File: config.mk
export PLATFORM = asap7
export DESIGN_NAME = imem_loader
export DESIGN_NICKNAME = d
export VERILOG_FILES = /design/src/rtl/imem_loader.sv
export SDC_FILE = /design/constraint.sdc
export NUM_CORES = 1
export LEC_CHECK = 0
export ABC_AREA = 1
export BUFFER_PORTS_ARGS = -buffer_cell BUFx2_ASAP7_75t_R
export CORE_ASPECT_RATIO = 0.8
export CORE_MARGIN = 2
export CORE_UTILIZATION = 60
export CORNER = BC
export DETAILED_ROUTE_END_ITERATION = 6
export PLACE_DENSITY_LB_ADDON = 0.08
export SYNTH_ARGS = -nofsm -noshare
export SYNTH_HDL_FRONTEND = slang
export SYNTH_SLANG_ARGS = --single-unit
File: constraint.sdc
# times in ps, capacitances in fF
create_clock -name clk -period 440 [get_ports clk]
set_clock_uncertainty 20 [all_clocks]
set_input_delay 88 -clock clk [delete_from_list [all_inputs] [get_ports clk]]
set_output_delay 88 -clock clk [all_outputs]
set_load 3 [all_outputs]
File: src/rtl/imem_loader.sv
// rtl/imem_loader.sv - UART byte-stream program loader into instruction memory (optional checksum: IMEM_LOADER_CHECKSUM_EN)
module imem_loader #(
    parameter int                  len_data  = 32,
    parameter int                  ram_depth = 2048,
    parameter logic [len_data-1:0] halt_word = 32'hFFFFFFFF
) (
    input  logic                clk,
    input  logic                reset,
    input  logic                in_start,
    input  logic [7:0]          in_rx_data,
    input  logic                in_rx_done,
    output logic [len_data-1:0] out_addr_debug,
    output logic [len_data-1:0] out_ins_to_mem,
    output logic                out_wea_ram_inst,
    output logic                out_debug_flag,
    output logic                out_cpu_stall,
    output logic                out_load_done,
    output logic                out_overflow,
    output logic                out_checksum_err
);

    typedef enum logic [1:0] {IDLE, LOAD, CHECK, DONE} state_t;

    localparam logic [len_data-1:0] LAST_ADDR = len_data'(ram_depth - 1);

    state_t              r_state;
    state_t              w_state_next;
    logic [len_data-1:0] r_addr;
    logic [len_data-1:0] r_word;
    logic [len_data-1:0] r_ins;
    logic [1:0]          r_byte_cnt;
    logic                r_wea;
    logic                r_eval;      // cycle after the write pulse: decide halt/overflow/advance
    logic                r_debug;
    logic                r_done;
    logic                r_overflow;
    logic [len_data-1:0] w_shift;
    logic                w_halt;
    logic                w_last;
    logic                w_ck_window;

`ifdef IMEM_LOADER_CHECKSUM_EN
    logic [7:0]          r_xor;
    logic [7:0]          r_ck_byte;
    logic                r_ck_have;   // checksum byte arrived before CHECK was entered
    logic                r_ck_err;
    logic [7:0]          w_ck_byte;

    // A byte arriving while the halt word is being written is the checksum byte
    assign w_ck_window = (r_wea || r_eval) && w_halt;
    assign w_ck_byte   = r_ck_have ? r_ck_byte : in_rx_data;
`else
    assign w_ck_window = 1'b0;
`endif

    assign w_shift = {r_word[len_data-9:0], in_rx_data};
    assign w_halt  = (r_ins == halt_word);
    assign w_last  = (r_addr == LAST_ADDR);

    // Next-state selection
    always_comb begin
        w_state_next = r_state;
        case (r_state)
            IDLE, DONE: begin
                if (in_start) w_state_next = LOAD;
            end
            LOAD: begin
                if (r_eval) begin
                    if (w_halt) begin
`ifdef IMEM_LOADER_CHECKSUM_EN
                        w_state_next = CHECK;
`else
                        w_state_next = DONE;
`endif
                    end else if (w_last) begin
                        w_state_next = DONE;
                    end
                end
            end
`ifdef IMEM_LOADER_CHECKSUM_EN
            CHECK: begin
                if (r_ck_have || in_rx_done) w_state_next = DONE;
            end
`endif
            default: w_state_next = r_state;
        endcase
    end

    // State register, byte assembly, write pulse, address and flags
    always_ff @(posedge clk) begin
        if (!reset) begin
            r_state    <= IDLE;
            r_addr     <= '0;
            r_word     <= '0;
            r_ins      <= '0;
            r_byte_cnt <= '0;
            r_wea      <= 1'b0;
            r_eval     <= 1'b0;
            r_debug    <= 1'b0;
            r_done     <= 1'b0;
            r_overflow <= 1'b0;
`ifdef IMEM_LOADER_CHECKSUM_EN
            r_xor      <= '0;
            r_ck_byte  <= '0;
            r_ck_have  <= 1'b0;
            r_ck_err   <= 1'b0;
`endif
        end else begin
            r_state <= w_state_next;
            r_debug <= (w_state_next == LOAD) || (w_state_next == CHECK);
            r_done  <= (w_state_next == DONE);
            r_wea   <= 1'b0;
            r_eval  <= r_wea;
            case (r_state)
                IDLE, DONE: begin
                    if (in_start) begin
                        r_addr     <= '0;
                        r_word     <= '0;
                        r_byte_cnt <= '0;
                        r_overflow <= 1'b0;
`ifdef IMEM_LOADER_CHECKSUM_EN
                        r_xor      <= '0;
                        r_ck_have  <= 1'b0;
                        r_ck_err   <= 1'b0;
`endif
                    end
                end
                LOAD: begin
                    if (in_rx_done && !w_ck_window) begin
                        r_word     <= w_shift;
                        r_byte_cnt <= r_byte_cnt + 2'd1;
`ifdef IMEM_LOADER_CHECKSUM_EN
                        r_xor      <= r_xor ^ in_rx_data;
`endif
                        if (r_byte_cnt == 2'd3) begin
                            r_ins <= w_shift;
                            r_wea <= 1'b1;
                        end
                    end
`ifdef IMEM_LOADER_CHECKSUM_EN
                    if (in_rx_done && w_ck_window) begin
                        r_ck_byte <= in_rx_data;
                        r_ck_have <= 1'b1;
                    end
`endif
                    // Overflow is judged on the current address, before any increment
                    if (r_eval && !w_halt) begin
                        if (w_last) r_overflow <= 1'b1;
                        else        r_addr     <= r_addr + len_data'(1);
                    end
                end
`ifdef IMEM_LOADER_CHECKSUM_EN
                CHECK: begin
                    if (w_state_next == DONE) r_ck_err <= (w_ck_byte != r_xor);
                end
`endif
                default: ;
            endcase
        end
    end

    assign out_addr_debug   = r_addr;
    assign out_ins_to_mem   = r_ins;
    assign out_wea_ram_inst = r_wea;
    assign out_debug_flag   = r_debug;
    assign out_cpu_stall    = r_debug;
    assign out_load_done    = r_done;
    assign out_overflow     = r_overflow;
`ifdef IMEM_LOADER_CHECKSUM_EN
    assign out_checksum_err = r_ck_err;
`else
    assign out_checksum_err = 1'b0;
`endif

endmodule

==> run summary, run 1 <==
* 1.97 µm — routed wire length per instance
* 2760 µm — first-pass GRT wire length
* 131 ps — min setup slack post-route
* 0 — CTS Hold Buffers Added
* 5,511 — vias in the first global route
* r_word[15]$_SDFFE_PN0P_ — terminus of the critical flop-to-flop path
* 59.8 nW — Pleak
* 0 — number of buffers added for setup after CTS
* 0 — antenna-violating nets left
* BUFx4_ASAP7_75t_R — buffer type at the clock tree root
* 768 — number of filler instances in the final layout
* 14.7 µm — Chip Height
* 871 — number of non-filler instances in the completed layout
* register — startpoint types
* 0 — post-CTS resize count
* reg -> reg — startpoint-to-endpoint class of the critical path
* 0.651 mW — power after layout
* 17.6 ps — Final Hold Slack
* 1 — count of warnings emitted by yosys
* 855 — cell count after placement
* 93.5 µm² — design area
* 0 — number of maximum-capacitance constraint violations
* 309 ps — fin crit period
* finished clean — status
* INVx1_ASAP7_75t_R — leading cell type in the layout, fill and taps excluded
* 0.557 — final weighted congestion in routability-driven placement
* 5,930 — vias after detailed routing
* 9.19% — Layout Area Growth over Synthesis
* 0 — number of diodes added for antenna fixing
* INVx1_ASAP7_75t_R (109), NOR2x1_ASAP7_75t_R (103), NAND2x1_ASAP7_75t_R (101), DFFHQNx1_ASAP7_75t_R (97), BUFx2_ASAP7_75t_R (80) — most used cells in the layout excluding fill and tap cells
* 0.702 — final period utilization
* done — TritonCTS clock tree
* 0.117 µm² — mean post-synth cell area
* 0.470 mW — cell internal power dissipation
* 3 — count of H-tree levels built during CTS
* reg -> reg — worst min-delay path class
* 7 — logic depth of the worst register-to-register path
* 62 — maximum number of pins on one net before global-route repair
* 0.548 — headroom to the max-slew limit
* register — category of the worst setup path capture point
* 2 — Bufs on Longest Clock Path
* 0.0825 — overall routing resource usage
* 745 — post-synth net total
* 0.628 — effective utilization at floorplan
* 0.330 — sequential area share after synthesis
* 1280 µm — post-detail-place hpwl
* r_state[1]$_SDFF_PN0_ — crit path launch
* 0 — Setup violations, final
* 1 — cell depth of the worst hold path
* 1720 µm — post-detailed-routing wire length
* out_wea_ram_inst$_SDFF_PN0_ — hold wc startpoint
* 0 — remaining global-route overflow
* 25 ps — clock slew seen by the registers of the worst setup and hold paths
* 135 ps — worst-case setup slack after placement
* 38 — number of placement rows
* 0.181 mW — switching power summed over all nets
* 332 ps — data arrival time of the critical path
* 80 — number of I/O port buffers
* 0.686 — Layout Utilization
* 802 — net count of the finished layout
* 131 ps — Register-to-Register Setup Slack
* r_eval$_SDFF_PN0_ — endpoint of the worst hold path
* 32 — number of distinct library cell variants in the gate-level netlist after synthesis
* 97 — clk sink count
* 0 — number of pins with negative max-slew slack in the final report
* 85.6 µm² — summed instance area of the synthesized netlist
* 28.3 µm² — sequential standard cell area
* 3240 MHz — Max Freq
* 82 — num ports
* 0.081 — Logic pwr share
* 6960 mW/mm² — power density over cell area
* 0 ps — post-route setup TNS
* 145 ps — Worst-Margin Slew
* 0.404 — clock power share
* 27 — crit-path max FO
* 4 — Pre-Repair DR Iteration Count
* r_state[1]$_SDFF_PN0_ — RR Startpoint
* 0 — Hold Violations, Final
* 0 — number of design rule violations left after detail routing
* 97 — post-synthesis register bit count
* 2880 µV — IR Drop Worst-Case VDD
* 136 µm² — Core Region
* false — setup repair after global routing missed its margin
* 255 µm² — Die Footprint
* 130 — Detailed Route Iter0 Violations
* 0.306 — proportion of layout cells with a drive suffix above 1
* 9 — Inserted Clock Buffers
* 6.81 — via count normalized by instance count
* 52 ps — source-to-sink clock delay at the later pin of the worst-skew pair
* 0.515 — proportion of power drawn by flip-flops and latches
* 0.279 — net switching share of the total power
* 90.4 µm² — area post-placement
* 733 — gate count after technology mapping
* 463 ps — Worst Path Required
* 48.2 µm² — total area of multi-input combinational cells
* 17.4 µm — Die Wd
## how the worst max path moves through the flow
stage                                     end  slack, ps  cells after the start
5_1_grt               r_word[15]$_SDFFE_PN0P_        124                      7
3_3_place_gp           r_word[6]$_SDFFE_PN0P_        139                      8
4_1_cts                r_word[0]$_SDFFE_PN0P_        140                      7
6_report              r_word[15]$_SDFFE_PN0P_        131                      7
3_5_place_dp          r_word[15]$_SDFFE_PN0P_        135                      8
2_1_floorplan  out_ins_to_mem[2]$_SDFFE_PN0P_        201                      7
## power groups by stage
stage / registers, mW / clock network, mW / logic, mW
after global routing: 0.336 / 0.274 / 0.0551
after floorplan: 0.349 / 0 / 0.0527
after detailed placement: 0.349 / 0 / 0.0528
after global placement: 0.349 / 0 / 0.0522
after CTS: 0.335 / 0.265 / 0.0529
final: 0.335 / 0.263 / 0.0528
## area by class of cell
cell class / count / share of cell area
Tie cell: 1 / 0.000468
Timing Repair Buffer: 85 / 0.0670
Multi-Input combinational cell: 477 / 0.515
Tap cell: 76 / 0.0237
Sequential cell: 97 / 0.302
Clock buffer: 11 / 0.0192
Clock inverter: 5 / 0.0139
Inverter: 119 / 0.0580
## flip-flops by register name, indices dropped and copies added (netlist names)
| register | flops |
|---|---|
| out_addr_debug | 32 |
| out_cpu_stall | 1 |
| out_ins_to_mem | 32 |
| out_load_done | 1 |
| out_overflow | 1 |
| out_wea_ram_inst | 1 |
| r_byte_cnt | 2 |
| r_eval | 1 |
| r_state | 2 |
| r_word | 24 |
## metal layers
layer / wire (µm) / GRT usage / vias up / share of wire
M1: - / - / 2380 / -
M2: 739 / 0.200 / 3151 / 0.43
M3: 756 / 0.153 / 341 / 0.44
M4: 186 / 0.0349 / 58 / 0.11
M5: 35 / 0.0142 / 0 / 0.020
M6: 0 / 0 / 0 / 0
M7: 0 / 0 / - / 0
## cells in the mapped netlist
cell type	n	share of area
INVx1_ASAP7_75t_R	109	0.056
NOR2x1_ASAP7_75t_R	103	0.11
NAND2x1_ASAP7_75t_R	101	0.10
DFFHQNx1_ASAP7_75t_R	97	0.33
OA21x2_ASAP7_75t_R	68	0.081
AOI21x1_ASAP7_75t_R	49	0.067
AND2x2_ASAP7_75t_R	35	0.036
AO21x1_ASAP7_75t_R	31	0.032
BUFx2_ASAP7_75t_R	26	0.022
OAI21x1_ASAP7_75t_R	18	0.025
NOR3x1_ASAP7_75t_R	12	0.022
NAND3x1_ASAP7_75t_R	10	0.019
NOR2x2_ASAP7_75t_R	10	0.017
AND4x1_ASAP7_75t_R	8	0.0095
NAND2x2_ASAP7_75t_R	8	0.014
AND3x1_ASAP7_75t_R	7	0.0072
BUFx3_ASAP7_75t_R	7	0.0072
INVx2_ASAP7_75t_R	7	0.0048
XOR2x2_ASAP7_75t_R	6	0.011
BUFx12f_ASAP7_75t_R	3	0.0092
OR2x2_ASAP7_75t_R	3	0.0031
BUFx6f_ASAP7_75t_R	2	0.0034
INVx3_ASAP7_75t_R	2	0.0017
OA211x2_ASAP7_75t_R	2	0.0027
OR3x1_ASAP7_75t_R	2	0.0020
AO32x1_ASAP7_75t_R	1	0.0014
AOI221x1_ASAP7_75t_R	1	0.0024
BUFx4f_ASAP7_75t_R	1	0.0014
INVx5_ASAP7_75t_R	1	0.0012
OR4x1_ASAP7_75t_R	1	0.0012
TIELOx1_ASAP7_75t_R	1	0.00051
XOR2x1_ASAP7_75t_R	1	0.0020
## cells by family (layout without fill, tap and decap cells)
group                  Yosys count  in the layout  share of synthesized area
AND/OR/NAND/NOR                300            300                      0.339
AO/OA/AOI/OAI                  170            170                      0.210
buffers and inverters          158            220                      0.107
flip-flops                      97             97                      0.330
XOR/XNOR                         7              7                     0.0133
other                            1              1                   0.000511
## critical path, cell delays in order (launching register included)
cell and delay (ps):
DFFHQNx1_ASAP7_75t_R 52, NAND2x2_ASAP7_75t_R 46, NOR2x2_ASAP7_75t_R 53, INVx1_ASAP7_75t_R 32, NAND2x2_ASAP7_75t_R 40, NOR2x1_ASAP7_75t_R 16, AO21x1_ASAP7_75t_R 14, AND2x2_ASAP7_75t_R 14
No activity file was read; power rests on OpenSTA's default activity.
==> run 2, diff against run 1 <==
--- a/config.mk
+++ b/config.mk
@@ -9,7 +9,7 @@
 export BUFFER_PORTS_ARGS = -buffer_cell BUFx2_ASAP7_75t_R
 export CORE_ASPECT_RATIO = 0.8
 export CORE_MARGIN = 2
-export CORE_UTILIZATION = 60
+export CORE_UTILIZATION = 59
 export CORNER = BC
 export DETAILED_ROUTE_END_ITERATION = 6
 export PLACE_DENSITY_LB_ADDON = 0.08
==> constraint.sdc (replaced) <==
# times in ps, capacitances in fF
create_clock -name clk -period 300 [get_ports clk]
set_clock_uncertainty 20 [all_clocks]
set_input_delay 60 -clock clk [delete_from_list [all_inputs] [get_ports clk]]
set_output_delay 60 -clock clk [all_outputs]
set_load 3 [all_outputs]
==> run 2 against run 1 <==
  * Power up 35%
  * Largest power group unchanged
  * Cell count grew 0.92%
  * Hold slack worse by 4.1 ps
  * Global-route usage barely moved
  * Critical path depth rose by 2
  * Utilization decreased by 2.4 points
  * Sequential share of layout area about the same
==> run summary, run 2 (synthesis results as in run 1) <==
* finished clean — status, unchanged
* 0 — post-CTS resize count, unchanged
* NOR2x2, NAND2x2, NOR3x1, INVx3, OAI21x1, NOR2x2, BUFx6f, NAND2x1, AOI21x1 — cells along the critical path, was NAND2x2, NOR2x2, INVx1, NAND2x2, NOR2x1, AO21x1, AND2x2
* 0.348 — clock power share, was 0.404
* 1740 µm — post-detailed-routing wire length, was 1720 µm
* 0 — number of maximum-capacitance constraint violations, unchanged
* 44.9 ps — worst-case setup slack after placement, was 135 ps
* 39 — number of placement rows, was 38
* 0.561 — final weighted congestion in routability-driven placement, was 0.557
* 9 — Inserted Clock Buffers, unchanged
* BUFx4_ASAP7_75t_R — buffer type at the clock tree root, unchanged
* 279 ps — data arrival time of the critical path, was 332 ps
* 59.8 nW — Pleak, about the same
* 0.607 — effective utilization at floorplan, was 0.628
* 0.248 mW — switching power summed over all nets, was 0.181 mW
* 82 — num ports, unchanged
* 0.092 — Logic pwr share, was 0.081
* 0 — number of buffers added for setup after CTS, unchanged
* out_addr_debug[0]$_SDFFE_PN0P_ — RR Startpoint, was r_state[1]$_SDFF_PN0_
* 5,599 — vias in the first global route, was 5,511
* 0.629 mW — cell internal power dissipation, was 0.470 mW
* 102 — Detailed Route Iter0 Violations, was 130
* 0.311 — proportion of layout cells with a drive suffix above 1, was 0.306
* INVx1_ASAP7_75t_R (109), NOR2x1_ASAP7_75t_R (103), NAND2x1_ASAP7_75t_R (101), DFFHQNx1_ASAP7_75t_R (97), BUFx2_ASAP7_75t_R (80) — most used cells in the layout excluding fill and tap cells, unchanged
* 0 — number of design rule violations left after detail routing, unchanged
* 0.0824 — overall routing resource usage, was 0.0825
* 0 — antenna-violating nets left, unchanged
* 0.560 — proportion of power drawn by flip-flops and latches, was 0.515
* 0 — Setup violations, final, unchanged
* 80 — number of I/O port buffers, unchanged
* 2 — Bufs on Longest Clock Path, unchanged
* 0.627 — headroom to the max-slew limit, was 0.548
* 2780 µm — first-pass GRT wire length, was 2760 µm
* 3880 µV — IR Drop Worst-Case VDD, was 2880 µV
* 261 ps — fin crit period, was 309 ps
* 3830 MHz — Max Freq, was 3240 MHz
* 0.871 — final period utilization, was 0.702
* 9390 mW/mm² — power density over cell area, was 6960 mW/mm²
* 38.8 ps — min setup slack post-route, was 131 ps
* out_addr_debug[0]$_SDFFE_PN0P_ — crit path launch, was r_state[1]$_SDFF_PN0_
* 3 — count of H-tree levels built during CTS, unchanged
* 17 — crit-path max FO, was 27
* 97 — clk sink count, unchanged
* 0 — Hold Violations, Final, unchanged
* DFFHQNx1_ASAP7_75t_R — slowest cell on the critical path, was NOR2x2_ASAP7_75t_R
* 0 — remaining global-route overflow, unchanged
* 258 µm² — Die Footprint, was 255 µm²
* 318 ps — Worst Path Required, was 463 ps
* 0 ps — post-route setup TNS, unchanged
* 6.83 — via count normalized by instance count, was 6.81
* in -> reg — worst min-delay path class, was reg -> reg
* 1310 µm — post-detail-place hpwl, was 1280 µm
* INVx1_ASAP7_75t_R — leading cell type in the layout, fill and taps excluded, unchanged
* false — setup repair after global routing missed its margin, unchanged
* register — startpoint types, unchanged
* 1.98 µm — routed wire length per instance, was 1.97 µm
* 51 ps — source-to-sink clock delay at the later pin of the worst-skew pair, was 52 ps
* 0 — CTS Hold Buffers Added, unchanged
* 6,004 — vias after detailed routing, was 5,930
* done — TritonCTS clock tree, unchanged
* 9.07% — Layout Area Growth over Synthesis, was 9.19%
* 0 — number of diodes added for antenna fixing, unchanged
* 0.662 — Layout Utilization, was 0.686
* 17.5 µm — Die Wd, was 17.4 µm
* reg -> reg — startpoint-to-endpoint class of the critical path, unchanged
* 23 ps — clock slew seen by the registers of the worst setup and hold paths, was 25 ps
* register — category of the worst setup path capture point, unchanged
* 808 — net count of the finished layout, was 802
* 0.283 — net switching share of the total power, was 0.279
* 0 — number of pins with negative max-slew slack in the final report, unchanged
* 141 µm² — Core Region, was 136 µm²
* in_rx_data[5] — hold wc startpoint, was out_wea_ram_inst$_SDFF_PN0_
* 14.8 µm — Chip Height, was 14.7 µm
* NOR2x2_ASAP7_75t_R — cell seen most often among critical-path stages, was NAND2x2_ASAP7_75t_R
* 34 — maximum number of pins on one net before global-route repair, was 62
* 4 — Pre-Repair DR Iteration Count, unchanged
* 55 ps — largest stage delay on the critical path, was 53 ps
* 119 ps — Worst-Margin Slew, was 145 ps
==> run 2: critical path, delay by kind of cell (launching register included) <==
family                 cells  cell delay (ps)
flip-flops                 1               55
AND/OR/NAND/NOR            5              104
AO/OA/AOI/OAI              2               21
buffers and inverters      2               40
==> run 2: power by group through the flow <==
stage	Clock (mW)	Combinational, mW	Sequential, mW
2_1_floorplan	0	0.0772	0.511
3_3_place_gp	0	0.0801	0.512
3_5_place_dp	0	0.0805	0.512
4_1_cts	0.308	0.0807	0.491
5_1_grt	0.320	0.0843	0.492
6_report	0.305	0.0806	0.491
==> run 2: layer usage <==
layer	GRT usage	up-vias	wire length (µm)
M7	0	-	0
M6	0	0	0
M5	0.0155	0	38
M4	0.0346	52	194
M3	0.153	339	770
M2	0.199	3222	738
M1	-	2391	-
==> run 2: stage by stage <==
step	std cells	total power, mW	cell area (µm²)	hold slack [ps]
floorplan	733	0.589	85.6	16.0
global placement	863	0.592	91.2	17.3
detailed placement	863	0.592	91.2	17.9
CTS	879	0.880	93.4	11.4
global route	879	0.896	93.4	11.0
finish	879	0.877	93.4	13.5
==> run 2: layout make-up <==
class / instances / area, µm²
Fill cell: 825 / 47.6
Tie cell: 1 / 0.0437
Sequential cell: 97 / 28.3
Timing Repair Buffer: 91 / 6.97
Inverter: 119 / 5.42
Clock inverter: 5 / 0.962
Multi-Input combinational cell: 477 / 48.2
Clock buffer: 11 / 1.27
Tap cell: 78 / 2.27
==> run 2: worst paths after layout <==
check                                    endpoint  slack (ps)  depth (start not counted)
setup / recovery  out_addr_debug[15]$_SDFFE_PN0P_          39                          9
hold / removal     out_ins_to_mem[5]$_SDFFE_PN0P_          13                          3
setup reg to reg  out_addr_debug[15]$_SDFFE_PN0P_          39                          9
hold reg to reg                 r_eval$_SDFF_PN0_          17                          1
==> run 3, diff against run 2 <==
--- a/config.mk
+++ b/config.mk
@@ -9,8 +9,9 @@
 export BUFFER_PORTS_ARGS = -buffer_cell BUFx2_ASAP7_75t_R
 export CORE_ASPECT_RATIO = 0.8
 export CORE_MARGIN = 2
-export CORE_UTILIZATION = 59
+export CORE_UTILIZATION = 60
 export CORNER = BC
+export CTS_BUF_LIST = BUFx8_ASAP7_75t_R
 export DETAILED_ROUTE_END_ITERATION = 6
 export PLACE_DENSITY_LB_ADDON = 0.08
 export SYNTH_ARGS = -nofsm -noshare
==> run 3 against run 2 <==
  * Critical path depth down 1
  * Die area decreased by 1.3%
  * Cell area hardly changed
  * Cell count shrank 0.11%
  * Register-to-register slack worse by 6 ps
  * Routed wire length decreased by 0.17%
  * Sequential share of layout area hardly changed
  * Count of clock-buffer cells in the layout decreased by 2
  * Fmax is 2.1% lower
  * Combinational power increased by 1%
  * Worst setup slack got worse by 5.5 ps
  * Power increased by 4.0%
  * Highest routed layer unchanged
==> run summary, run 3 (synthesis results as in run 1) <==
* r_state[1]$_SDFF_PN0_ — crit path launch, was out_addr_debug[0]$_SDFFE_PN0P_
* 4460 µV — IR Drop Worst-Case VDD, was 3880 µV
* 9760 mW/mm² — power density over cell area, was 9390 mW/mm²
* 255 µm² — Die Footprint, was 258 µm²
* done — TritonCTS clock tree, unchanged
* 0 — post-CTS resize count, unchanged
* simple AND/OR/NAND/NOR gates — cell family contributing the most delay on the critical path, unchanged
* 43 ps — source-to-sink clock delay at the later pin of the worst-skew pair, was 51 ps
* 5,876 — vias after detailed routing, was 6,004
* 0 — number of diodes added for antenna fixing, unchanged
* 1740 µm — post-detailed-routing wire length, about the same
* 80 — number of I/O port buffers, unchanged
* 0.203 — M2 track utilization from global routing, was 0.199
* 0 ps — post-route setup TNS, unchanged
* reg -> reg — worst min-delay path class, was in -> reg
* 136 µm² — Core Region, was 141 µm²
* 0 — remaining global-route overflow, unchanged
* 9 — Inserted Clock Buffers, unchanged
* 97 — clk sink count, unchanged
* 28.3 µm² — sequential standard cell area, unchanged
* 0 — CTS Hold Buffers Added, unchanged
* 0.562 — final weighted congestion in routability-driven placement, was 0.561
* 8 — logic depth of the worst register-to-register path, was 9
* 6.69 — via count normalized by instance count, was 6.83
* 24 — crit-path max FO, was 17
* out_wea_ram_inst$_SDFF_PN0_ — hold wc startpoint, was in_rx_data[5]
* 0.0833 — overall routing resource usage, was 0.0824
* 286 ps — data arrival time of the critical path, was 279 ps
* register — category of the worst setup path capture point, unchanged
* r_word[6]$_SDFFE_PN0P_ — terminus of the critical flop-to-flop path, was out_addr_debug[15]$_SDFFE_PN0P_
* NAND2x2_ASAP7_75t_R — cell seen most often among critical-path stages, was NOR2x2_ASAP7_75t_R
* 267 ps — fin crit period, was 261 ps
* 0 — antenna-violating nets left, unchanged
* 4 — Pre-Repair DR Iteration Count, unchanged
* 33 ps — Register-to-Register Setup Slack, was 39 ps
* 809 — net count of the finished layout, was 808
* r_state[1]$_SDFF_PN0_ — RR Startpoint, was out_addr_debug[0]$_SDFFE_PN0P_
* 48.2 µm² — total area of multi-input combinational cells, unchanged
* register — startpoint types, unchanged
* 3750 MHz — Max Freq, was 3830 MHz
* 34 — maximum number of pins on one net before global-route repair, unchanged
* 82 — num ports, unchanged
* 320 ps — Worst Path Required, was 318 ps
* INVx1_ASAP7_75t_R — leading cell type in the layout, fill and taps excluded, unchanged
* 0.889 — final period utilization, was 0.871
* NAND2x2, INVx3, NOR2x2, NAND2x2, NAND2x2, NOR2x1, AO21x1, AND2x2 — cells along the critical path, was NOR2x2, NAND2x2, NOR3x1, INVx3, OAI21x1, NOR2x2, BUFx6f, NAND2x1, AOI21x1
* reg -> reg — startpoint-to-endpoint class of the critical path, unchanged
* 38 — number of placement rows, was 39
* 1 — Bufs and invs on worst path, was 2
* 14.7 µm — Chip Height, was 14.8 µm
* 9.18% — Layout Area Growth over Synthesis, was 9.07%
* 0 — number of buffers added for setup after CTS, unchanged
* 60.2 nW — Pleak, was 59.8 nW
* 1310 µm — post-detail-place hpwl, about the same
* 0.628 — effective utilization at floorplan, was 0.607
* 14 ps — clock slew seen by the registers of the worst setup and hold paths, was 23 ps
* 0 — Setup violations, final, unchanged
* 0.310 — proportion of layout cells with a drive suffix above 1, was 0.311
* BUFx8_ASAP7_75t_R — buffer type at the clock tree root, was BUFx4_ASAP7_75t_R
* 0.913 mW — power after layout, was 0.877 mW
* 109 ps — Worst-Margin Slew, was 119 ps
* 0.660 — headroom to the max-slew limit, was 0.627
* M2 — most used routing layer in global routing, unchanged
* 2770 µm — first-pass GRT wire length, was 2780 µm
* 206 — Detailed Route Iter0 Violations, was 102
* 5,473 — vias in the first global route, was 5,599
* 0 — Hold Violations, Final, unchanged
* 50 ps — largest stage delay on the critical path, was 55 ps
* 1.98 µm — routed wire length per instance, about the same
* finished clean — status, unchanged
* 0 — number of pins with negative max-slew slack in the final report, unchanged
* 757 — number of filler instances in the final layout, was 825
* 17.4 µm — Die Wd, was 17.5 µm
* 3 — count of H-tree levels built during CTS, unchanged
* DFFHQNx1_ASAP7_75t_R — slowest cell on the critical path, unchanged
* 0 — number of maximum-capacitance constraint violations, unchanged
* false — setup repair after global routing missed its margin, unchanged
* 0 — number of design rule violations left after detail routing, unchanged
* 1 — cell depth of the worst hold path, was 3
* r_eval$_SDFF_PN0_ — endpoint of the worst hold path, was out_ins_to_mem[5]$_SDFFE_PN0P_
* 2 — Bufs on Longest Clock Path, unchanged
* 0.150 — M3 track utilization from global routing, was 0.153
* 0.0407 — M4 Track Usage GR, was 0.0346
* INVx1_ASAP7_75t_R (110), NOR2x1_ASAP7_75t_R (103), NAND2x1_ASAP7_75t_R (101), DFFHQNx1_ASAP7_75t_R (97), BUFx2_ASAP7_75t_R (80) — most used cells in the layout excluding fill and tap cells, was INVx1_ASAP7_75t_R (109), NOR2x1_ASAP7_75t_R (103), NAND2x1_ASAP7_75t_R (101), DFFHQNx1_ASAP7_75t_R (97), BUFx2_ASAP7_75t_R (80)
[run 3: final cells by class]
type | count | share of cell area
well taps | 76 | 0.0237
inverters | 119 | 0.0580
clock buffers | 9 | 0.0168
repair buffers | 92 | 0.0748
flip-flops and latches | 97 | 0.303
clock inverters | 7 | 0.00826
tie cells | 1 | 0.000468
multi-input cells | 477 | 0.515
[run 3: routing by layer]
layer | part of all wire | routed length [µm] | vias to the layer above
M7 | 0 | 0 | -
M6 | 0 | 0 | 0
M5 | 0.022 | 38 | 0
M4 | 0.11 | 184 | 48
M3 | 0.43 | 753 | 299
M2 | 0.44 | 762 | 3135
M1 | - | - | 2394
[run 3: worst max-delay path by stage]
stage	end	slack, ps	depth (start not counted)
after global placement	out_addr_debug[5]$_SDFFE_PN0P_	42	9
after CTS	r_word[12]$_SDFFE_PN0P_	36	8
after detailed placement	r_word[12]$_SDFFE_PN0P_	36	8
final	r_word[6]$_SDFFE_PN0P_	33	8
after global routing	r_word[2]$_SDFFE_PN0P_	25	8
after floorplan	out_addr_debug[22]$_SDFFE_PN0P_	67	9
[run 3: report_power, final]
group	internal, mW	switching [mW]
combinational	0.0228	0.0587
sequential	0.491	0.00305
clock	0.150	0.187
total	0.664	0.249
[run 3: worst register-to-register path, delay by kind of cell, from the launching register on]
kind,cells,stage delay [ps]
AND/OR/NAND/NOR,6,151
flip-flops,1,50
buffers and inverters,1,25
AO/OA/AOI/OAI,1,18
[run 3: through the flow]
step                       util  setup slack (ps)  hold WS [ps]  cells  cell area [µm²]
after global placement    0.669              41.5          17.4    862             91.2
after global routing      0.686              24.9          18.4    878             93.5
after CTS                 0.686              36.0          16.4    878             93.5
after detailed placement  0.669              35.5          17.3    862             91.2
after floorplan               -              66.8          16.0    733             85.6
final                     0.686              33.3          17.2    878             93.5
